This run uses the IHP SG13G2 PDK with a modified .lib file. The gates' delay, capacitance and power values were changed, so the results differ from those of the original IHP SG13G2. The other PDK files (.lef, .gds, wire RC) are unchanged.

===== config.mk =====
export PLATFORM = ihp-sg13g2
export DESIGN_NAME = uart_rx
export DESIGN_NICKNAME = d
export VERILOG_FILES = /design/src/rtl/uart_pkg.sv /design/src/rtl/uart_sync.sv /design/src/rtl/uart_rx.sv
export SDC_FILE = /design/constraint.sdc
export NUM_CORES = 1
export LEC_CHECK = 0
export CAP_MARGIN = 20
export CORE_MARGIN = 35
export CORE_UTILIZATION = 49
export CTS_CLUSTER_DIAMETER = 30
export CTS_CLUSTER_SIZE = 6
export DETAILED_ROUTE_END_ITERATION = 7
export DONT_BUFFER_PORTS = 1
export GPL_TIMING_DRIVEN = 0
export LIB_FILES = /design/modified/sg13g2_stdcell_typ_1p20V_25C.lib
export MAX_ROUTING_LAYER = Metal4
export PLACE_DENSITY_LB_ADDON = 0.3
export SYNTH_ARGS = -nofsm -noshare
export SYNTH_HDL_FRONTEND = slang
export SYNTH_SLANG_ARGS = --single-unit

===== constraint.sdc =====
create_clock -name clk_50M -period 2.27 [get_ports clk_50M]
set_input_delay 0.1135 -clock clk_50M [delete_from_list [all_inputs] [get_ports clk_50M]]
set_output_delay 0.1135 -clock clk_50M [all_outputs]
set_load 0.05 [all_outputs]

===== src/rtl/uart_pkg.sv =====
// ---------------------------------------------------------------------------
// uart_pkg
//   Shared definitions for the UART receive/transmit pair:
//     - receiver state encodings (uart_state_t)
//     - default clock frequency and bit rate
//     - bit-period derivation helpers (CLKS_PER_BIT, HALF_BIT)
// ---------------------------------------------------------------------------
package uart_pkg;

    localparam int unsigned DEF_CLK_FREQ = 50_000_000;
    localparam int unsigned DEF_BAUD     = 115_200;

    typedef enum logic [2:0] {
        ST_IDLE      = 3'd0,
        ST_START     = 3'd1,
        ST_DATA      = 3'd2,
        ST_PARITY    = 3'd3,
        ST_STOP      = 3'd4,
        ST_WAIT_HIGH = 3'd5
    } uart_state_t;

    // Integer bit period in clock cycles (truncating).
    function automatic int unsigned clks_per_bit(input int unsigned clk_freq,
                                                 input int unsigned baud);
        return clk_freq / baud;
    endfunction

    function automatic int unsigned half_bit(input int unsigned clk_freq,
                                             input int unsigned baud);
        return clks_per_bit(clk_freq, baud) / 2;
    endfunction

    localparam int unsigned DEF_CLKS_PER_BIT = clks_per_bit(DEF_CLK_FREQ, DEF_BAUD);
    localparam int unsigned DEF_HALF_BIT     = half_bit(DEF_CLK_FREQ, DEF_BAUD);

endpackage


===== src/rtl/uart_sync.sv =====
// ---------------------------------------------------------------------------
// uart_sync
//   Two-flop synchronizer for the asynchronous serial line. Both flops reset
//   to 1 (line idle level) so reset never looks like a start bit.
//   Ports:
//     clk_50M  - clock
//     reset    - synchronous active-high reset
//     async_in - asynchronous input
//     sync_out - synchronized output
// ---------------------------------------------------------------------------
module uart_sync (
    input  logic clk_50M,
    input  logic reset,
    input  logic async_in,
    output logic sync_out
);

    logic meta;

    always_ff @(posedge clk_50M) begin
        if (reset) begin
            meta     <= 1'b1;
            sync_out <= 1'b1;
        end else begin
            meta     <= async_in;
            sync_out <= meta;
        end
    end

endmodule


===== src/rtl/uart_rx.sv =====
// ---------------------------------------------------------------------------
// uart_rx
//   UART receiver, 8 data bits LSB first, 1 stop bit. Start bit is verified at
//   mid-bit; data and stop bits are sampled one bit period apart from there.
//   Optional even parity bit when UART_RX_PARITY_EN is defined (8E1),
//   otherwise 8N1 with parity_err tied low.
//   Ports:
//     clk_50M     - clock, all logic on rising edge
//     reset       - synchronous active-high reset
//     rx_raw      - asynchronous serial line, idle high
//     data_out    - last correctly received byte
//     data_valid  - one-cycle pulse when data_out is updated
//     rx_busy     - high from start detection until return to idle
//     framing_err - one-cycle pulse on a stop bit sampled low
//     parity_err  - one-cycle pulse on parity mismatch (0 without parity)
// ---------------------------------------------------------------------------
module uart_rx
    import uart_pkg::*;
#(
    parameter int unsigned CLK_FREQ = DEF_CLK_FREQ,
    parameter int unsigned BAUD     = DEF_BAUD
) (
    input  logic       clk_50M,
    input  logic       reset,
    input  logic       rx_raw,
    output logic [7:0] data_out,
    output logic       data_valid,
    output logic       rx_busy,
    output logic       framing_err,
    output logic       parity_err
);

    localparam int unsigned CLKS_PER_BIT = clks_per_bit(CLK_FREQ, BAUD);
    localparam int unsigned HALF_BIT     = half_bit(CLK_FREQ, BAUD);

    if (CLKS_PER_BIT < 4 || CLKS_PER_BIT > 65535) begin : g_bad_baud
        $error("uart_rx: CLKS_PER_BIT out of range 4..65535");
    end

    localparam logic [15:0] BIT_LAST  = 16'(CLKS_PER_BIT - 1);
    localparam logic [15:0] HALF_LAST = 16'(HALF_BIT - 1);

    logic        rx_sync;
    uart_state_t state;
    logic [15:0] timer;
    logic [2:0]  bit_idx;
    logic [7:0]  shift;
    logic        stop_ok;   // stop bit good this cycle; data_valid follows

`ifdef UART_RX_PARITY_EN
    logic        par_bad;
    logic        par_err_q;
    assign parity_err = par_err_q;
`else
    assign parity_err = 1'b0;
`endif

    uart_sync u_sync (
        .clk_50M  (clk_50M),
        .reset    (reset),
        .async_in (rx_raw),
        .sync_out (rx_sync)
    );

    always_ff @(posedge clk_50M) begin
        if (reset) begin
            state       <= ST_IDLE;
            timer       <= '0;
            bit_idx     <= '0;
            shift       <= '0;
            data_out    <= '0;
            data_valid  <= 1'b0;
            stop_ok     <= 1'b0;
            rx_busy     <= 1'b0;
            framing_err <= 1'b0;
`ifdef UART_RX_PARITY_EN
            par_bad     <= 1'b0;
            par_err_q   <= 1'b0;
`endif
        end else begin
            data_valid  <= stop_ok;
            stop_ok     <= 1'b0;
            framing_err <= 1'b0;
`ifdef UART_RX_PARITY_EN
            par_err_q   <= 1'b0;
`endif
            timer       <= timer + 16'd1;

            case (state)
                ST_IDLE: begin
                    timer <= '0;
                    if (!rx_sync) begin
                        state   <= ST_START;
                        rx_busy <= 1'b1;
`ifdef UART_RX_PARITY_EN
                        par_bad <= 1'b0;
`endif
                    end
                end

                ST_START: begin
                    if (timer == HALF_LAST) begin
                        timer <= '0;
                        if (rx_sync) begin
                            state   <= ST_IDLE;
                            rx_busy <= 1'b0;
                        end else begin
                            state   <= ST_DATA;
                            bit_idx <= '0;
                        end
                    end
                end

                ST_DATA: begin
                    if (timer == BIT_LAST) begin
                        timer   <= '0;
                        shift   <= {rx_sync, shift[7:1]};
                        bit_idx <= bit_idx + 3'd1;
                        if (bit_idx == 3'd7) begin
`ifdef UART_RX_PARITY_EN
                            state <= ST_PARITY;
`else
                            state <= ST_STOP;
`endif
                        end
                    end
                end

`ifdef UART_RX_PARITY_EN
                ST_PARITY: begin
                    if (timer == BIT_LAST) begin
                        timer   <= '0;
                        par_bad <= ^{shift, rx_sync};
                        state   <= ST_STOP;
                    end
                end
`endif

                ST_STOP: begin
                    if (timer == BIT_LAST) begin
                        timer <= '0;
                        if (rx_sync) begin
                            // Leave at mid stop bit so a following start bit
                            // with zero idle time is still caught.
                            state   <= ST_IDLE;
                            rx_busy <= 1'b0;
`ifdef UART_RX_PARITY_EN
                            if (par_bad) begin
                                par_err_q <= 1'b1;
                            end else begin
                                data_out <= shift;
                                stop_ok  <= 1'b1;
                            end
`else
                            data_out <= shift;
                            stop_ok  <= 1'b1;
`endif
                        end else begin
                            framing_err <= 1'b1;
                            state       <= ST_WAIT_HIGH;
                        end
                    end
                end

                ST_WAIT_HIGH: begin
                    timer <= '0;
                    if (rx_sync) begin
                        state   <= ST_IDLE;
                        rx_busy <= 1'b0;
                    end
                end

                default: begin
                    state   <= ST_IDLE;
                    timer   <= '0;
                    rx_busy <= 1'b0;
                end
            endcase
        end
    end

endmodule


===== ihp-sg13g2_excerpts/config.mk =====
# From ihp-sg13g2/config.mk (excerpt)
# A value set with ?= is a default, which the design's own settings replace.
export DONT_USE_CELLS += \
sg13g2_lgcp_1 \
sg13g2_sighold \
sg13g2_slgcp_1 \
sg13g2_dfrbp_2
export MIN_ROUTING_LAYER    ?= Metal2
export MAX_ROUTING_LAYER    ?= Metal5

===== ihp-sg13g2_excerpts/tech.lef =====
# From ihp-sg13g2/lef/sg13g2_tech.lef (excerpt)
LAYER Metal1
  TYPE ROUTING ;
  DIRECTION HORIZONTAL ;
  PITCH 0.42 ;
  WIDTH 0.16 ;
END Metal1
LAYER Metal2
  TYPE ROUTING ;
  DIRECTION VERTICAL ;
  PITCH 0.48 ;
  WIDTH 0.20 ;
END Metal2
LAYER Metal3
  TYPE ROUTING ;
  DIRECTION HORIZONTAL ;
  PITCH 0.42 ;
  WIDTH 0.20 ;
END Metal3
LAYER Metal4
  TYPE ROUTING ;
  DIRECTION VERTICAL ;
  PITCH 0.48 ;
  WIDTH 0.20 ;
END Metal4
LAYER Metal5
  TYPE ROUTING ;
  DIRECTION HORIZONTAL ;
  PITCH 0.42 ;
  WIDTH 0.20 ;
END Metal5
# From ihp-sg13g2/lef/sg13g2_stdcell.lef (excerpt)
SITE CoreSite
  CLASS CORE ;
  SIZE 0.48 BY 3.78 ;
END CoreSite

===== ihp-sg13g2_excerpts/setRC.tcl =====
# From ihp-sg13g2/setRC.tcl (excerpt)
# kohm/um and pF/um, for estimates until the routed wires are extracted.
set_layer_rc -layer Metal2 -resistance 2.53519E-03 -capacitance 1.69121E-04
set_layer_rc -layer Metal3 -resistance 1.54329E-03 -capacitance 1.82832E-04
set_layer_rc -layer Metal4 -resistance 6.31424E-04 -capacitance 1.66454E-04
set_layer_rc -layer Metal5 -resistance 6.84051E-04 -capacitance 8.57431E-05
set_wire_rc -signal -resistance 2.07259E-03 -capacitance 1.73072E-04
set_wire_rc -clock -resistance 2.48603E-03 -capacitance 1.44812E-04

===== ihp-sg13g2_excerpts/modified/cells.lib =====
/* modified .lib: these are not the original PDK's values */
/* Excerpt of the modified library that the flow read. Cells: for some kinds of gate, the type with
   the most total area after synthesis (run 1). It also covers part of the worst setup path after
   synthesis (run 1). Some of that path's arcs have their delay table, with only the index points
   near the path's slews and loads. Of an arc's conditions, only those that set its delay on the
   path are kept. Further tables are examples, with their first few index points only. Other cells,
   attributes and tables are omitted. */
/* /design/modified/sg13g2_stdcell_typ_1p20V_25C.lib (modified) */
library (sg13g2_stdcell_typ_1p20V_25C) {
  delay_model : table_lookup;
  capacitive_load_unit (1,pf);
  leakage_power_unit : "1pW";
  time_unit : "1ns";
  voltage_unit : "1V";
  nom_voltage : 1.2;
  power_lut_template (POWER_7x7ds1) {
    variable_1 : input_transition_time;
    variable_2 : total_output_net_capacitance;
  }
  lu_table_template (TIMING_DELAY_7x7ds1) {
    variable_1 : input_net_transition;
    variable_2 : total_output_net_capacitance;
  }
  power_lut_template (passive_POWER_7x1ds1) {
    variable_1 : input_transition_time;
  }
  cell (sg13g2_a21oi_1) {
    area : 9.072;
    cell_leakage_power : 144.241;
    pin (Y) {
      direction : "output";
      function : "!((A1*A2)+B1)";
      timing () {
        related_pin : "A1";
        timing_sense : negative_unate;
        timing_type : combinational;
        cell_rise (TIMING_DELAY_7x7ds1) {
          index_1 ("0.0186, 0.0966");
          index_2 ("0.001, 0.0234, 0.039");
          values ( \
            "0.0534776, 0.203721, 0.306359", \
            "0.0828185, 0.240725, 0.343846" \
          );
        }
      }
      internal_power () {
        related_pin : "B1";
        rise_power (POWER_7x7ds1) {
          index_1 ("0.0186, 0.0966, 0.174");
          index_2 ("0.001, 0.0234, 0.039");
          values ( \
            "0.00218273, 0.00261823, 0.00257806", \
            "0.00212488, 0.00237601, 0.00242276", \
            "0.00227476, 0.0023015, 0.00235942" \
          );
        }
      }
    }
    pin (A1) {
      direction : "input";
      capacitance : 0.00265225;
    }
    pin (A2) {
      direction : "input";
      capacitance : 0.00268355;
    }
    pin (B1) {
      direction : "input";
      capacitance : 0.0025329;
    }
  }
  cell (sg13g2_and2_1) {
    area : 9.072;
    cell_leakage_power : 126.601;
    pin (X) {
      direction : "output";
      function : "(A*B)";
      timing () {
        related_pin : "A";
        timing_sense : positive_unate;
        timing_type : combinational;
        cell_rise (TIMING_DELAY_7x7ds1) {
          index_1 ("0.0186, 0.0966");
          index_2 ("0.001, 0.0234");
          values ( \
            "0.0888387, 0.18101", \
            "0.131973, 0.225448" \
          );
        }
      }
    }
    pin (A) {
      direction : "input";
      capacitance : 0.00246628;
    }
    pin (B) {
      direction : "input";
      capacitance : 0.00246004;
    }
  }
  cell (sg13g2_buf_1) {
    area : 7.2576;
    cell_leakage_power : 144.515;
    pin (X) {
      direction : "output";
      function : "A";
    }
    pin (A) {
      direction : "input";
      capacitance : 0.00201442;
    }
  }
  cell (sg13g2_buf_16) {
    area : 45.36;
    pin (X) {
      direction : "output";
      function : "A";
      timing () {
        related_pin : "A";
        timing_sense : positive_unate;
        timing_type : combinational;
        cell_rise (TIMING_DELAY_7x7ds1) {
          index_1 ("0.0966, 0.174");
          index_2 ("0.001, 0.3744");
          values ( \
            "0.0992266, 0.178903", \
            "0.125108, 0.20692" \
          );
        }
      }
    }
    pin (A) {
      direction : "input";
      capacitance : 0.0151744;
    }
  }
  cell (sg13g2_dfrbpq_1) {
    area : 48.9888;
    cell_leakage_power : 377.782;
    pin (Q) {
      direction : "output";
      function : "IQ";
      timing () {
        related_pin : "CLK";
        timing_sense : non_unate;
        timing_type : rising_edge;
        cell_rise (TIMING_DELAY_7x7ds1) {
          index_1 ("0.0186, 0.0966");
          index_2 ("0.001, 0.0234, 0.039");
          values ( \
            "0.209458, 0.296885, 0.354928", \
            "0.259803, 0.348001, 0.4062" \
          );
        }
      }
    }
    pin (CLK) {
      direction : "input";
      capacitance : 0.00307434;
      internal_power () {
        rise_power (passive_POWER_7x1ds1) {
          index_1 ("0.0186, 0.0966");
          values ( \
            "0.0100526, 0.00970106" \
          );
        }
      }
    }
    pin (D) {
      direction : "input";
      capacitance : 0.00157578;
    }
    pin (RESET_B) {
      direction : "input";
      capacitance : 0.00564619;
    }
    ff (IQ,IQN) {
      clear : "RESET_B'";
      clocked_on : "CLK";
      next_state : "D";
    }
  }
  cell (sg13g2_inv_1) {
    area : 5.4432;
    cell_leakage_power : 74.3438;
    pin (Y) {
      direction : "output";
      function : "!(A)";
      timing () {
        related_pin : "A";
        timing_sense : negative_unate;
        timing_type : combinational;
        cell_rise (TIMING_DELAY_7x7ds1) {
          index_1 ("0.0186, 0.0966, 0.174");
          index_2 ("0.001, 0.0234, 0.039");
          values ( \
            "0.0331092, 0.136684, 0.206301", \
            "0.0641318, 0.20508, 0.277471", \
            "0.0796295, 0.259258, 0.340092" \
          );
        }
      }
    }
    pin (A) {
      direction : "input";
      capacitance : 0.00324022;
    }
  }
  cell (sg13g2_mux2_1) {
    area : 18.144;
    cell_leakage_power : 263.583;
    pin (X) {
      direction : "output";
      function : "(!S*A0)+(S*A1)";
      timing () {
        related_pin : "A0";
        timing_sense : positive_unate;
        timing_type : combinational;
        cell_rise (TIMING_DELAY_7x7ds1) {
          index_1 ("0.0186, 0.0966, 0.174");
          index_2 ("0.001, 0.0234, 0.039");
          values ( \
            "0.104202, 0.197346, 0.255893", \
            "0.151042, 0.244625, 0.3033", \
            "0.182917, 0.277677, 0.336541" \
          );
        }
      }
    }
    pin (A0) {
      direction : "input";
      capacitance : 0.00278055;
    }
    pin (A1) {
      direction : "input";
      capacitance : 0.00288461;
    }
    pin (S) {
      direction : "input";
      capacitance : 0.00505031;
    }
  }
  cell (sg13g2_nand2_1) {
    area : 7.2576;
    cell_leakage_power : 94.2449;
    pin (Y) {
      direction : "output";
      function : "!(A*B)";
      internal_power () {
        related_pin : "B";
        rise_power (POWER_7x7ds1) {
          index_1 ("0.0186, 0.0966");
          index_2 ("0.001, 0.0234, 0.039");
          values ( \
            "0.0010358, 0.00111414, 0.00110104", \
            "0.000954796, 0.00104186, 0.00104462" \
          );
        }
      }
    }
    pin (A) {
      direction : "input";
      capacitance : 0.00328996;
    }
    pin (B) {
      direction : "input";
      capacitance : 0.00339506;
    }
  }
  cell (sg13g2_nand4_1) {
    area : 10.8864;
    pin (Y) {
      direction : "output";
      function : "!(A*B*C*D)";
      timing () {
        related_pin : "B";
        timing_sense : negative_unate;
        timing_type : combinational;
        cell_fall (TIMING_DELAY_7x7ds1) {
          index_1 ("0.0186, 0.0966");
          index_2 ("0.001, 0.0234, 0.039");
          values ( \
            "0.0947269, 0.331433, 0.494138", \
            "0.129149, 0.374029, 0.537531" \
          );
        }
      }
    }
    pin (A) {
      direction : "input";
      capacitance : 0.00327297;
    }
    pin (B) {
      direction : "input";
      capacitance : 0.00343179;
    }
    pin (C) {
      direction : "input";
      capacitance : 0.00345314;
    }
    pin (D) {
      direction : "input";
      capacitance : 0.00341925;
    }
  }
  cell (sg13g2_nor2_1) {
    area : 7.2576;
    cell_leakage_power : 56.388;
    pin (Y) {
      direction : "output";
      function : "!(A+B)";
    }
    pin (A) {
      direction : "input";
      capacitance : 0.00273661;
    }
    pin (B) {
      direction : "input";
      capacitance : 0.00262715;
    }
  }
  cell (sg13g2_nor4_2) {
    area : 21.7728;
    pin (Y) {
      direction : "output";
      function : "!(A+B+C+D)";
      timing () {
        related_pin : "B";
        timing_sense : negative_unate;
        timing_type : combinational;
        cell_rise (TIMING_DELAY_7x7ds1) {
          index_1 ("0.3294, 0.6408");
          index_2 ("0.001, 0.0468, 0.078");
          values ( \
            "0.201821, 0.5539, 0.7737", \
            "0.234213, 0.638435, 0.867837" \
          );
        }
      }
    }
    pin (A) {
      direction : "input";
      capacitance : 0.00518299;
    }
    pin (B) {
      direction : "input";
      capacitance : 0.00514544;
    }
    pin (C) {
      direction : "input";
      capacitance : 0.00510485;
    }
    pin (D) {
      direction : "input";
      capacitance : 0.00498057;
    }
  }
  cell (sg13g2_o21ai_1) {
    area : 9.072;
    cell_leakage_power : 106.378;
    pin (Y) {
      direction : "output";
      function : "!((A1+A2)*B1)";
      timing () {
        related_pin : "A1";
        timing_sense : negative_unate;
        timing_type : combinational;
        cell_rise (TIMING_DELAY_7x7ds1) {
          index_1 ("0.0186, 0.0966, 0.174");
          index_2 ("0.001, 0.0234");
          values ( \
            "0.0888992, 0.297424", \
            "0.126813, 0.340523", \
            "0.151466, 0.377407" \
          );
        }
      }
    }
    pin (A1) {
      direction : "input";
      capacitance : 0.00350641;
    }
    pin (A2) {
      direction : "input";
      capacitance : 0.00347422;
    }
    pin (B1) {
      direction : "input";
      capacitance : 0.00333802;
    }
  }
  cell (sg13g2_or2_1) {
    area : 9.072;
    cell_leakage_power : 134.427;
    pin (X) {
      direction : "output";
      function : "(A+B)";
      timing () {
        related_pin : "A";
        timing_sense : positive_unate;
        timing_type : combinational;
        cell_rise (TIMING_DELAY_7x7ds1) {
          index_1 ("0.0186, 0.0966, 0.174");
          index_2 ("0.001, 0.0234");
          values ( \
            "0.0969507, 0.210427", \
            "0.160872, 0.275248", \
            "0.202095, 0.317966" \
          );
        }
      }
    }
    pin (A) {
      direction : "input";
      capacitance : 0.00264156;
    }
    pin (B) {
      direction : "input";
      capacitance : 0.00245792;
    }
  }
  cell (sg13g2_tiehi) {
    area : 7.2576;
    cell_leakage_power : 44.7109;
    pin (L_HI) {
      direction : "output";
      function : "1";
    }
  }
  cell (sg13g2_xor2_1) {
    area : 14.5152;
    cell_leakage_power : 123.827;
    pin (X) {
      direction : "output";
      function : "(A^B)";
      timing () {
        related_pin : "B";
        timing_sense : positive_unate;
        timing_type : combinational;
        when : "!A";
        cell_fall (TIMING_DELAY_7x7ds1) {
          index_1 ("0.0186, 0.0966, 0.174");
          index_2 ("0.001, 0.0234, 0.039");
          values ( \
            "0.131972, 0.231258, 0.288619", \
            "0.18285, 0.28449, 0.342342", \
            "0.217496, 0.321694, 0.380238" \
          );
        }
      }
    }
    pin (A) {
      direction : "input";
      capacitance : 0.00488348;
    }
    pin (B) {
      direction : "input";
      capacitance : 0.00436527;
    }
  }
}

Results with the modified .lib:
# After elaboration in Yosys (flattened, before gate mapping)
# Index checks and enable logic that the tools add are counted.
# Widths: inputs -> output; s select.
[op_classes] n_addsub=2 n_eq_ne=14 muxes=23 bitwise=3 n_reduce_logical=9
[ops] op="$mux 16" count=2
[ops] op="$pmux 16 s2" count=1
[ops] op="$mux 3" count=10
[ops] op="$add 16x1->16 const B" count=1
[ops] op="$eq 16x8->1 const B" count=1
[ops] op="$eq 16x9->1 const B" count=1
[ops] op="$pmux 3 s5" count=1
[ops] op="$ne 2x2->1 const B" count=6
[ops] op="$eq 3x3->1 const B" count=3
[ops] op="$reduce_and 4->1" count=2
[ops] op="$mux 1" count=6
[ops] op="$pmux 3 s2" count=1
[ops] op="$reduce_and 6->1" count=1
[ops] op="$pmux 1 s5" count=1
[ops] op="$add 3x1->3 const B" count=1
[ops] op="$eq 3x1->1 const B" count=1
[ops] op="$eq 3x2->1 const B" count=1
[ops] op="$logic_not 3->1" count=1
[ops] op="$not 1->1" count=3
[ops] op="$reduce_and 3->1" count=1
[ops] op="$reduce_or 3->1" count=1
[ops] op="$mux 2" count=1
[ops] op="$ne 2x1->1 const B" count=1
[ops] op="$reduce_and 2->1" count=1
[ops] op="2 further kinds" count=2
[totals] reg_bits=44 input_bits=3 out_inout_bits=12 word_cells=62

# Depth between registers and ports, before layout
# Gate-level depths: netlist (run 1).
[logic_depth] depth_word=4 mapped_depth=7 ltp_nobuf=5

# Modules after synthesis
# From an unflattened synthesis (run 1), not the netlist that was laid out.
[hier_totals] hier_cells=241 area_unflattened_um2=4047.9
[by_module_without_submodules] mod="uart_rx" n_inst=1 cells_each=236 area_per_inst_um2=3924.5 seq_area_each_um2=2057.5
[by_module_without_submodules] mod="uart_sync" n_inst=1 cells_each=5 area_per_inst_um2=123.4 seq_area_each_um2=98.0

# Worst setup path before layout (run 1)
# No wires, ideal clock.
[synth_timing] path_type="register to register" startpoint="register timer[0]" endpoint="register timer[15]" setup_ns=0.168 arrival_ns=1.472 required_time_ns=2.102 setup_slack_ns=0.630 path_stages_with_launch=7 n_path_buf=1 period_less_slack_ns=1.640 cell_sequence="dfrbpq_1 buf_16 nand4_1 nor4_2 nand4_1 xor2_1 nor2_2"
[synth_between] elab_chain_cells=3 word_cells_on_any_way=6 classes_between="add/sub (1); eq/ne (2); mux (3)"
[synth_rtl] element="start, declared" line_no="uart_rx.sv:45" rtl="logic [15:0] timer;"
[synth_rtl] element="start signal, assigned" line_no="uart_rx.sv:87" rtl="timer <= timer + 16'd1;"
[synth_rtl] element="$add 16x1->16, or another cell as far along" line_no="uart_rx.sv:87"
[synth_rtl] element="$mux 16, on equally long branches" line_no="uart_rx.sv:102, uart_rx.sv:115, uart_rx.sv:140"
[synth_rtl] element="$pmux 16 s2 (*)" line_no="uart_rx.sv:89" rtl="case (state)"
# Mark *: on every way between the ends. The rest lies on a longest branch, timed or not.
# A chain may end at the register's enable or synchronous reset.

# Worst setup path after layout (run 1)
[layout_timing] startpoint="register timer[9]" endpoint="register state[2]"
[layout_between] elab_chain_cells=3 word_cells_on_any_way=6 classes_between="eq/ne (5); reduce/logical (1)"
[layout_rtl] element="$eq 16x9->1 or $eq 16x8->1 (tied branches)" line_no="uart_rx.sv:115, uart_rx.sv:140, uart_rx.sv:102"
[layout_rtl] element="$ne 2x2->1 (no line)"
[layout_rtl] element="$reduce_and 6->1 (no line) (*)"
[layout_rtl] element="end signal, assigned" line_no="uart_rx.sv:123" rtl="state <= ST_STOP;"
[layout_rtl] element="end signal, assigned" line_no="uart_rx.sv:145" rtl="state <= ST_IDLE;"
[layout_rtl] element="end signal, assigned" line_no="uart_rx.sv:160" rtl="state <= ST_WAIT_HIGH;"
[layout_rtl] element="end, declared" line_no="uart_rx.sv:44" rtl="uart_state_t state;"
# Marks and branches as above.

# Use of the excerpt's cells after synthesis (run 1)
[synth_cell_usage] cell_type="dfrbpq_1" count=44 total_area_um2=2155.5
[synth_cell_usage] cell_type="nand2_1" count=35 total_area_um2=254.0
[synth_cell_usage] cell_type="a21oi_1" count=23 total_area_um2=208.7
[synth_cell_usage] cell_type="nor2_1" count=21 total_area_um2=152.4
[synth_cell_usage] cell_type="mux2_1" count=8 total_area_um2=145.2
[synth_cell_usage] cell_type="xor2_1" count=9 total_area_um2=130.6
[synth_cell_usage] cell_type="buf_1" count=10 total_area_um2=72.6
[synth_cell_usage] cell_type="o21ai_1" count=7 total_area_um2=63.5
[synth_cell_usage] cell_type="nand4_1" count=5 total_area_um2=54.4
[synth_cell_usage] cell_type="or2_1" count=6 total_area_um2=54.4
[synth_cell_usage] cell_type="buf_16" count=1 total_area_um2=45.4
[synth_cell_usage] cell_type="inv_1" count=8 total_area_um2=43.5
[synth_cell_usage] cell_type="nor4_2" count=2 total_area_um2=43.5
[synth_cell_usage] cell_type="and2_1" count=4 total_area_um2=36.3
[synth_cell_usage] cell_type="tiehi" count=1 total_area_um2=7.3
[synth_cell_usage] cell_type="other types (19)" count=75 total_area_um2=787.4
[synth_cell_usage] cell_type="all cells" count=259 total_area_um2=4254.7

# Slew, load and delay along the worst setup path after synthesis (run 1)
# No wires, ideal clock.
[synth_path_start] path_type="register to register" launch_clk_at_ns=0.0000
[synth_arcs] cell_type="dfrbpq_1" arc="CLK->Q" edges="rise->rise" input_slew_ns=0.0000 load_cap_pF=0.0154 arc_delay_ns=0.2536 out_arrival_ns=0.2536
[synth_arcs] cell_type="buf_16" arc="A->X" edges="rise->rise" input_slew_ns=0.0972 load_cap_pF=0.0275 arc_delay_ns=0.1051 out_arrival_ns=0.3587
[synth_arcs] cell_type="nand4_1" arc="B->Y" edges="rise->fall" input_slew_ns=0.0260 load_cap_pF=0.0200 arc_delay_ns=0.2991 out_arrival_ns=0.6578
[synth_arcs] cell_type="nor4_2" arc="B->Y" edges="fall->rise" input_slew_ns=0.3350 load_cap_pF=0.0150 arc_delay_ns=0.3100 out_arrival_ns=0.9678
[synth_arcs] cell_type="nand4_1" arc="D->Y" edges="rise->fall" input_slew_ns=0.2442 load_cap_pF=0.0043 arc_delay_ns=0.2217 out_arrival_ns=1.1896
[synth_arcs] cell_type="xor2_1" arc="B->X" edges="fall->fall" input_slew_ns=0.1321 load_cap_pF=0.0049 arc_delay_ns=0.2167 out_arrival_ns=1.4063
[synth_arcs] cell_type="nor2_2" arc="B->Y" edges="fall->rise" input_slew_ns=0.1115 load_cap_pF=0.0016 arc_delay_ns=0.0658 out_arrival_ns=1.4721
[synth_capture] arrival_ns=1.4721 required_time_ns=2.1018 setup_slack_ns=0.6297

Results with the modified .lib:
==> impl_metrics.csv, run 1 <==
group,metric,value,unit
critical_path,path_max_fanout,8,
placement,dpl.hpwl,5196,microns
layout,antenna_cells,0,
detailed_routing,firstDrtPassIters,4,
synthesis,netlist_instances,259,
die,die_width,163.2,microns
power,seq_power_share,75.4,%
die,dieHeight,163.2,microns
placement,io_buffers,0,
grt,grt_pass1_vias,1878,
clocking,cts_made_buffers,9,
synthesis,ys_warn_count,1,
sta,drv_fanout,0,
grt,grt_usage,5.003,%
clocking,cts_hold_buf,0,
layout,fin_util,59.10,%
die,taps,0,
detailed_routing,metal4_wirelength,201,microns
synthesis,ys_seq_area_share,50.66,%
detailed_routing,route.detailed.drc,0,
power,sw_frac_of_total,16.75,%
sta,setup_viol,0,
detailed_routing,ant_nets,0,
synthesis,synth_area_per_cell,16.43,sq um
synthesis,synth_seq_cells,44,
sta,slew-limit-headroom,80.76,%
sta,drv_slew,0,
synthesis,synth_top_area_share,50.66,%
worst_hold_path,hp-class,"in2reg",
sta,rsz0062_at_grt,"false",
critical_path,r2r-start,"timer[9]",
sta,period_needed,2.059,ns
clocking,path_clk_slew,0.06,ns
die,num_io_pins,15,
clocking,cts_max_level,3,
sta,fin_crit_sh,90.70,%
clocking,cts_num_sinks,44,
detailed_routing,viasPerCell,5.676,
die,num_rows,23,
power,clkPwrFrac,21.5,%
synthesis,yosys.area.top_type,"dfrbpq_1",
die,start_util,52.55,%
power,p_int,1.053,mW
layout,fill_cells,431,
critical_path,worstSetupEndpointType,"register",
detailed_routing,drtIter0Drc,63,
placement,finalWeightedCongestion,0.5989,
power,power_density,264.5,nW/um^2
power,p_leak,179.6,nW
power,switching_power,0.2120,mW
worst_hold_path,worstHoldPathCells,1,
flow_run,drv_cap,0,
sta,fin_skew,0.009506,ns
critical_path,critPathRequiredTime,2.31,ns
detailed_routing,wl_per_cell,20.49,microns
clocking,cts_setup_buffers,0,
die,die_area,26630,sq um
layout,multi_input_area,1872,sq um
synthesis,synth_cell_type_count,34,
clocking,cts_tree,"done",
outcome,status,"completed",
grt,grt_antenna_before_repair,0,
critical_path,cp.arrival,2.10,ns
detailed_routing,metal3WireLength,3248,microns
sta,hold_viol,0,
layout,seq_area,2156,sq um
worst_hold_path,hp-start,"rx_raw",
clocking,cts_root_buf,"buf_4",
critical_path,path_class,"reg2reg",
grt,grt_pass1_wl,10940,microns
sta,tns,0,ns
layout,drive_above_1_share,5.864,%
layout,syn_to_final_growth,12.45,%
synthesis,syn_area,4255,sq um
layout,final_nets,325,
detailed_routing,vias,1839,
clocking,cts_resized,0,
sta,fin_hold_ws,0.01993,ns
detailed_routing,wirelength,6639,microns
clocking,clk_latency,0.25,ns
grt,grt_overflow,0,
critical_path,cp-start-kind,"register",
detailed_routing,wl_metal2,3189,microns
critical_path,reg2reg_depth,7,
synthesis,ys_top_cells_by_area,"dfrbpq_1 (51%), nand2_1 (6.0%), a21oi_1 (4.9%)",
sta,tightest_slew,0.4823,ns
clocking,cts_buffer_depth,2,
power,totalPowerFinal,1.266,mW
grt,grt_max_degree,9,
power,combPwrFrac,3.1,%
critical_path,startpoint,"timer[9]",
sta,max_freq,485.7,MHz
power,peakVddDrop,2.430,mV
die,floorplan.core_area,8096,sq um
## sequential cells by signal, summed over array words and instances, names as in the netlist
name	count
bit_idx	3
data_out	8
data_valid	1
framing_err	1
rx_busy	1
shift	8
state	3
stop_ok	1
timer	16
u_sync.meta	1
u_sync.sync_out	1
## critical path, cell delays in order, from the launching register on
cell	delay [ns]
dfrbpq_1	0.30
nor4_2	0.22
and4_1	0.24
buf_2	0.11
buf_1	0.16
o21ai_1	0.22
or4_1	0.39
a221oi_1	0.21
## worst paths after layout
check	slack, ns	endpoint
max reg2reg	0.21	state[2]
min	0.02	u_sync.meta
max	0.21	state[2]
min reg2reg	0.35	data_valid
## kinds of logic after synthesis
group | after synthesis | share of synthesized area (%)
and+or+nand+nor | 130 | 27.16
DFF | 44 | 50.66
AOI/OAI and AO/OA | 35 | 7.974
buffers and inverters | 24 | 4.989
xor gates and xnor gates | 16 | 5.458
muxes | 8 | 3.412
other | 2 | 0.3412
## power by group through the flow
stage	sequential [mW]	clock, mW	combinational (mW)
floorplan	0.967	0	0.0291
global placement	0.967	0	0.0355
detailed placement	0.967	0	0.0375
CTS	0.953	0.285	0.0377
global route	0.952	0.312	0.0456
finish	0.954	0.272	0.0397
## through the flow
step	setup WS (ns)	instances	cell area [sq um]
final	0.2112	324	4785
after global routing	0.1353	324	4785
after CTS	0.2391	324	4785
after detailed placement	0.2693	311	4632
after global placement	0.4309	302	4567
after floorplan	0.6297	302	4567
## per-layer routing
layer	up-vias	global-route usage (%)	share of wire, %
Metal1	989	-	-
Metal2	800	8.451	48
Metal3	50	6.226	49
Metal4	0	0	3.0
Metal5	-	-	0
## area by class of cell
class	instances	share of cell area, %
Sequential cell	44	45.05
Multi-Input combinational cell	189	39.14
Tie cell	45	6.826
Buffer	16	3.527
Clock buffer	9	2.730
Timing Repair Buffer	9	1.365
Inverter	8	0.9101
Clock inverter	4	0.4551
## Yosys cell counts (all sizes together)
cell type,number
a21o,1
a21oi,23
a221oi,3
a22oi,1
and2,4
and3,2
and4,1
buf,16
dfrbpq,44
inv,8
mux2,8
nand2,35
nand2b,10
nand3,8
nand3b,1
nand4,5
nor2,22
nor2b,12
nor3,15
nor4,7
o21ai,7
or2,6
or3,1
or4,1
tiehi,1
tielo,1
xnor2,7
xor2,9
## layout by cell type, fill, tap and decap left out, types with 2 or more instances in the layout
master,n
a21oi_1,23
a221oi_1,3
and2_1,4
and3_1,2
buf_1,19
buf_2,4
buf_4,10
dfrbpq_1,44
inv_1,12
mux2_1,8
nand2_1,35
nand2b_1,10
nand3_1,8
nand4_1,5
nor2_1,21
nor2b_1,12
nor3_1,14
nor4_1,5
nor4_2,2
o21ai_1,7
or2_1,6
tiehi,44
xnor2_1,7
xor2_1,9
Power figures use the tool's default switching activity.
==> inputs of run 2 (changes only) <==
--- a/config.mk
+++ b/config.mk
@@ -5,6 +5,7 @@
 export SDC_FILE = /design/constraint.sdc
 export NUM_CORES = 1
 export LEC_CHECK = 0
+export ABC_AREA = 1
 export CAP_MARGIN = 20
 export CORE_MARGIN = 35
 export CORE_UTILIZATION = 49
Results with the modified .lib:
==> impl_metrics.csv, run 2 <==
group,metric,value,unit
critical_path,worstSetupEndpointType,"register",
placement,pre_cts_ws,-0.1485,ns
synthesis,post-synth-top-count-cell,"dfrbpq_1",
synthesis,netlist_instances,235,
grt,grt_antenna_before_repair,0,
critical_path,path_max_fanout,6,
sta,drv_fanout,0,
grt,grt_pass1_wl,8892,microns
layout,final_nets,309,
synthesis,synth_seq_cells,44,
critical_path,crit_path_max_incr_delay,0.32,ns
die,dieHeight,157.0,microns
flow_run,drv_cap,0,
sta,fin_hold_ws,0.02322,ns
die,num_rows,22,
critical_path,path_buf_inv,0,
clocking,clk_latency,0.24,ns
grt,grt_usage,4.404,%
synthesis,synth_cell_type_count,22,
synthesis,synthTopCellsByCount,"dfrbpq_1 (44), nor2_1 (38), inv_1 (37)",
sta,fin_skew,0.005718,ns
layout,antenna_cells,0,
clocking,cts_num_sinks,44,
sta,final.setup.worst_slack,0.1374,ns
clocking,cts_max_level,3,
layout,final_cells,308,
layout,final_area,4326,sq um
synthesis,synth_top_area_share,58.09,%
clocking,cts_made_buffers,9,
sta,slew-limit-headroom,86.30,%
detailed_routing,ant_nets,0,
critical_path,cp.arrival,2.20,ns
clocking,cts_root_buf,"buf_4",
layout,top_register,"timer",
die,start_util,51.36,%
sta,hold_viol,0,
power,totalPowerFinal,1.552,mW
critical_path,worst-path-stages,9,
layout,syn_to_final_growth,16.58,%
layout,fin_util,59.87,%
critical_path,cp-start-kind,"register",
sta,tightest_slew,0.3435,ns
die,floorplan.core_area,7225,sq um
layout,final_cell_mix,"dfrbpq_1 (44), tiehi (44), inv_1 (41)",
critical_path,path_class,"reg2reg",
detailed_routing,drtIter0Drc,77,
sta,period_needed,2.133,ns
synthesis,ys_warn_count,1,
layout,multi_input_area,1301,sq um
layout,largest_reg_flops,16,
synthesis,synth_area_per_cell,15.79,sq um
power,power_density,358.7,nW/um^2
synthesis,ys_seq_area_share,58.09,%
clocking,path_clk_slew,0.05,ns
placement,finalWeightedCongestion,0.5806,
placement,io_buffers,0,
worst_hold_path,min_to,"u_sync.meta",
sta,tns,0,ns
die,die_width,157.0,microns
critical_path,critPathRequiredTime,2.34,ns
detailed_routing,metal4_wirelength,149,microns
clocking,cts_tree,"done",
synthesis,ys.flop_type,"dfrbpq_1",
clocking,cts_buffer_depth,2,
detailed_routing,viasPerCell,5.286,
detailed_routing,wl_metal2,3092,microns
grt,grt_max_degree,9,
sta,setup_viol,0,
grt,grt_pass1_vias,1596,
critical_path,slowest_stage,"dfrbpq_1",
sta,max_freq,468.9,MHz
die,die_area,24660,sq um
die,taps,0,
die,num_io_pins,15,
placement,dpl.hpwl,4222,microns
grt,grt_overflow,0,
worst_hold_path,hp-start,"rx_raw",
placement,dpl-instance-area,4066,sq um
detailed_routing,wl_per_cell,18.33,microns
critical_path,r2r-start,"timer[0]",
sta,drv_slew,0,
layout,reg.largest.list,"timer (16), data_out (8), shift (8)",
worst_hold_path,worstHoldPathCells,2,
critical_path,crit_chain,"nand3_1, nor3_2, nand3_1, nor3_2, nand3_1, nor3_2, nand2_1, nor2_1, nor3_1",
detailed_routing,vias,1628,
synthesis,syn_area,3710,sq um
critical_path,critPathTopFamily,"simple AND/OR/NAND/NOR gates",
power,peakVddDrop,2.383,mV
layout,drive_above_1_share,6.494,%
layout,fill_cells,379,
clocking,cts_hold_buf,0,
synthesis,ys_top_cells_by_area,"dfrbpq_1 (58%), nor2_1 (7.4%), a21oi_1 (7.3%)",
detailed_routing,route.detailed.drc,0,
critical_path,reg2reg_depth,9,
detailed_routing,wirelength,5646,microns
power,p_leak,157.2,nW
placement,placed_cells,284,
detailed_routing,metal3WireLength,2404,microns
outcome,status,"completed",
detailed_routing,firstDrtPassIters,4,
sta,fin_crit_sh,93.95,%
worst_hold_path,hp-class,"in2reg",
critical_path,r2r_slack,0.14,ns
layout,seq_area,2156,sq um
critical_path,timing.rr.end,"timer[15]",
synthesis,yosys.area.top_type,"dfrbpq_1",
==> run 2: power breakdown <==
part | internal [mW] | switching (mW)
logic | 0.0621 | 0.183
registers | 1.00 | 0.0358
clock network | 0.0947 | 0.175
total | 1.16 | 0.394
==> run 2: kinds of logic after synthesis <==
group                  count (synthesis)  synth area share, %
buffers and inverters                 45                7.139
AND/OR/NAND/NOR                       86                19.80
flip-flops                            44                58.09
other                                  2               0.3912
AO/OA/AOI/OAI                         56                13.79
XOR/XNOR                               2               0.7824
==> run 2: layout make-up <==
type	instances	area share, %
buffer	8	1.468
sequential	44	49.83
tie	45	7.550
clock buffer	9	3.020
multi-input combinational	144	30.08
inverter	37	4.656
timing repair buffer	17	2.894
clock inverter	4	0.5034
==> run 2: repair_timing <==
item                       4_1_cts  5_1_grt
cloned                           0        0
pin swaps                        0        5
setup buffers                    0       11
gates resized for setup          2        2
setup endpoints to repair       11        5
==> run 2: worst max path at each step <==
stage / from / end / slack [ns]
2_1_floorplan: timer[0] / timer[15] / 0.46
5_1_grt: timer[0] / timer[14] / -0.01
4_1_cts: timer[0] / timer[15] / 0.09
6_report: timer[0] / timer[15] / 0.14
3_3_place_gp: timer[0] / timer[15] / 0.20
3_5_place_dp: timer[12] / shift[5] / -0.15
==> run 2: worst register-to-register path, stage by stage, from the launching register on <==
cell and delay [ns]:
dfrbpq_1 0.32, nand3_1 0.25, nor3_2 0.19, nand3_1 0.26
nor3_2 0.22, nand3_1 0.24, nor3_2 0.20, nand2_1 0.14
nor2_1 0.09, nor3_1 0.06
==> run 2: per-layer routing <==
metal | GRT usage, % | vias up | share of wire (%)
Metal5 | - | - | 0
Metal4 | 0 | 0 | 2.6
Metal3 | 5.251 | 33 | 43
Metal2 | 7.734 | 695 | 55
Metal1 | - | 900 | -
==> inputs of run 3 (changes only) <==
--- a/config.mk
+++ b/config.mk
@@ -9,6 +9,7 @@
 export CAP_MARGIN = 20
 export CORE_MARGIN = 35
 export CORE_UTILIZATION = 49
+export CTS_BUF_LIST = sg13g2_buf_4 sg13g2_buf_8
 export CTS_CLUSTER_DIAMETER = 30
 export CTS_CLUSTER_SIZE = 6
 export DETAILED_ROUTE_END_ITERATION = 7
@@ -19,4 +20,5 @@
 export PLACE_DENSITY_LB_ADDON = 0.3
 export SYNTH_ARGS = -nofsm -noshare
 export SYNTH_HDL_FRONTEND = slang
+export SYNTH_HIERARCHICAL = 1
 export SYNTH_SLANG_ARGS = --single-unit
Results with the modified .lib:
==> impl_metrics.csv, run 3 <==
group,metric,value,unit
outcome,status,"completed",
synthesis,ys_seq_area_share,57.92,%
clocking,cts_max_level,3,
critical_path,r2r-start,"timer[10]",
sta,drv_fanout,0,
synthesis,ys_top_cells_by_area,"dfrbpq_1 (58%), a21oi_1 (8.0%), nor2_1 (7.2%)",
detailed_routing,wirelength,5642,microns
sta,period_needed,2.017,ns
synthesis,synth_top_area_share,57.92,%
detailed_routing,wl_metal2,2939,microns
layout,final_cell_mix,"dfrbpq_1 (44), tiehi (44), inv_1 (39)",
sta,fin_crit_sh,88.83,%
sta,hold_viol,0,
layout,fin_util,59.32,%
layout,final_area,4286,sq um
detailed_routing,vias,1601,
placement,io_buffers,0,
die,taps,0,
clocking,cts_made_buffers,9,
grt,grt_pass1_wl,9093,microns
synthesis,netlist_instances,236,
power,clkPwrFrac,20.4,%
clocking,cts_root_buf,"buf_4",
die,floorplan.core_area,7225,sq um
die,num_rows,22,
grt,grt_pass1_vias,1601,
sta,rsz0062_at_grt,"false",
sta,tightest_slew,0.3760,ns
placement,dpl.hpwl,4312,microns
layout,drive_above_1_share,5.667,%
power,combPwrFrac,6.0,%
sta,slew-limit-headroom,85.01,%
synthesis,synth_cell_type_count,20,
layout,fill_cells,402,
layout,final_nets,301,
grt,grt_usage,4.511,%
power,switching_power,0.2470,mW
layout,largest_reg_flops,16,
worst_hold_path,hp-class,"in2reg",
synthesis,yosys.area.top_type,"dfrbpq_1",
sta,setup_viol,0,
detailed_routing,drtIter0Drc,74,
power,p_leak,155.3,nW
clocking,path_clk_slew,0.05,ns
detailed_routing,viasPerCell,5.337,
clocking,clk_latency,0.24,ns
detailed_routing,wl_per_cell,18.81,microns
synthesis,syn_area,3721,sq um
clocking,cts_num_sinks,44,
critical_path,worstSetupEndpointType,"register",
detailed_routing,metal3WireLength,2587,microns
sta,final.setup.worst_slack,0.2535,ns
layout,reg.largest.list,"timer (16), data_out (8), shift (8)",
synthesis,ys_warn_count,4,
detailed_routing,firstDrtPassIters,4,
power,peakVddDrop,2.570,mV
worst_hold_path,hp-start,"reset",
synthesis,post-synth-top-count-cell,"dfrbpq_1",
sta,drv_slew,0,
sta,tns,0,ns
sta,max_freq,495.9,MHz
die,die_width,157.1,microns
layout,antenna_cells,0,
flow_run,drv_cap,0,
critical_path,cp-start-kind,"register",
layout,syn_to_final_growth,15.16,%
die,num_io_pins,15,
critical_path,critPathRequiredTime,2.33,ns
clocking,cts_buffer_depth,2,
placement,pre_cts_ws,0.1797,ns
detailed_routing,metal4_wirelength,115,microns
clocking,cts_tree,"done",
die,die_area,24690,sq um
die,dieHeight,157.1,microns
synthesis,synthTopCellsByCount,"dfrbpq_1 (44), nor2_1 (37), inv_1 (35)",
critical_path,path_class,"reg2reg",
synthesis,synth_seq_cells,44,
power,p_int,1.076,mW
power,power_density,308.8,nW/um^2
critical_path,path_max_fanout,8,
die,start_util,51.51,%
detailed_routing,route.detailed.drc,0,
power,totalPowerFinal,1.323,mW
synthesis,ys.flop_type,"dfrbpq_1",
grt,grt_antenna_before_repair,0,
power,seq_power_share,73.7,%
sta,fin_skew,0.005038,ns
placement,finalWeightedCongestion,0.5822,
placement,dpl-instance-area,4062,sq um
critical_path,cp.arrival,2.07,ns
critical_path,startpoint,"timer[10]",
detailed_routing,ant_nets,0,
synthesis,synth_area_per_cell,15.77,sq um
layout,top_register,"timer",
grt,grt_overflow,0,
power,sw_frac_of_total,18.66,%
grt,grt_max_degree,9,
[run 3: cell families after synthesis]
logic type      count (synthesis)  share of synthesized area [%]
xor+xnor                        2                         0.7801
other cells                     3                         0.5851
flops                          44                          57.92
compound gates                 51                          12.43
simple gates                   94                          21.79
buf+inv                        42                          6.485
[run 3: area by class of cell]
| type | instances | area [sq um] | share of cell area, % |
|---|---|---|---|
| plain buffers | 6 | 43.55 | 1.016 |
| clock buffers | 9 | 130.6 | 3.048 |
| clock inverters | 4 | 21.77 | 0.5080 |
| inverters | 36 | 201.4 | 4.699 |
| multi-input cells | 147 | 1306 | 30.48 |
| flip-flops and latches | 44 | 2156 | 50.30 |
| tie cells | 45 | 326.6 | 7.621 |
| repair buffers | 9 | 99.79 | 2.329 |
[run 3: metrics by stage]
| step | instances | hold WS (ns) |
|---|---|---|
| floorplan | 278 | 0.1935 |
| global placement | 278 | 0.2045 |
| detailed placement | 283 | 0.2048 |
| CTS | 298 | 0.002747 |
| global route | 300 | 0.001628 |
| finish | 300 | 0.01936 |
[run 3: path summary, 6_finish.rpt]
check | endpoint | slack, ns | depth (start not counted)
max reg2reg | bit_idx[0] | 0.25 | 10
max | bit_idx[0] | 0.25 | 10
min | u_sync/meta | 0.02 | 2
min reg2reg | data_valid | 0.35 | 1
[run 3: worst max-delay path, stage by stage (launching register included)]
cell and delay, ns:
dfrbpq_1 0.27, nor2_1 0.09, inv_1 0.09, nor4_1 0.20, nand2b_1 0.28, nand2b_1 0.25
inv_4 0.16, buf_1 0.13, buf_1 0.18, nor2_1 0.07, nor3_1 0.11
[run 3: per-layer routing]
metal	GRT usage (%)	share of wire (%)	vias to the layer above
Metal4	0	2.0	0
Metal5	-	0	-
Metal2	7.943	52	688
Metal1	-	-	893
Metal3	5.366	46	20
[run 3: repair_timing]
action | in CTS | in global routing
setup buffers | 0 | 1
hold buffers | 2 | 1
endpoints found under the setup margin | 0 | 3
hold endpoints to repair | 4 | 1
gates resized for setup | 0 | 2
[run 3: power by group through the flow]
stage          registers, mW  logic [mW]  clock network (mW)
5_1_grt                0.975      0.0924               0.312
2_1_floorplan          0.987      0.0575                   0
4_1_cts                0.975      0.0760               0.283
6_report               0.975      0.0788               0.270
3_5_place_dp           0.989      0.0737                   0
3_3_place_gp           0.989      0.0714                   0
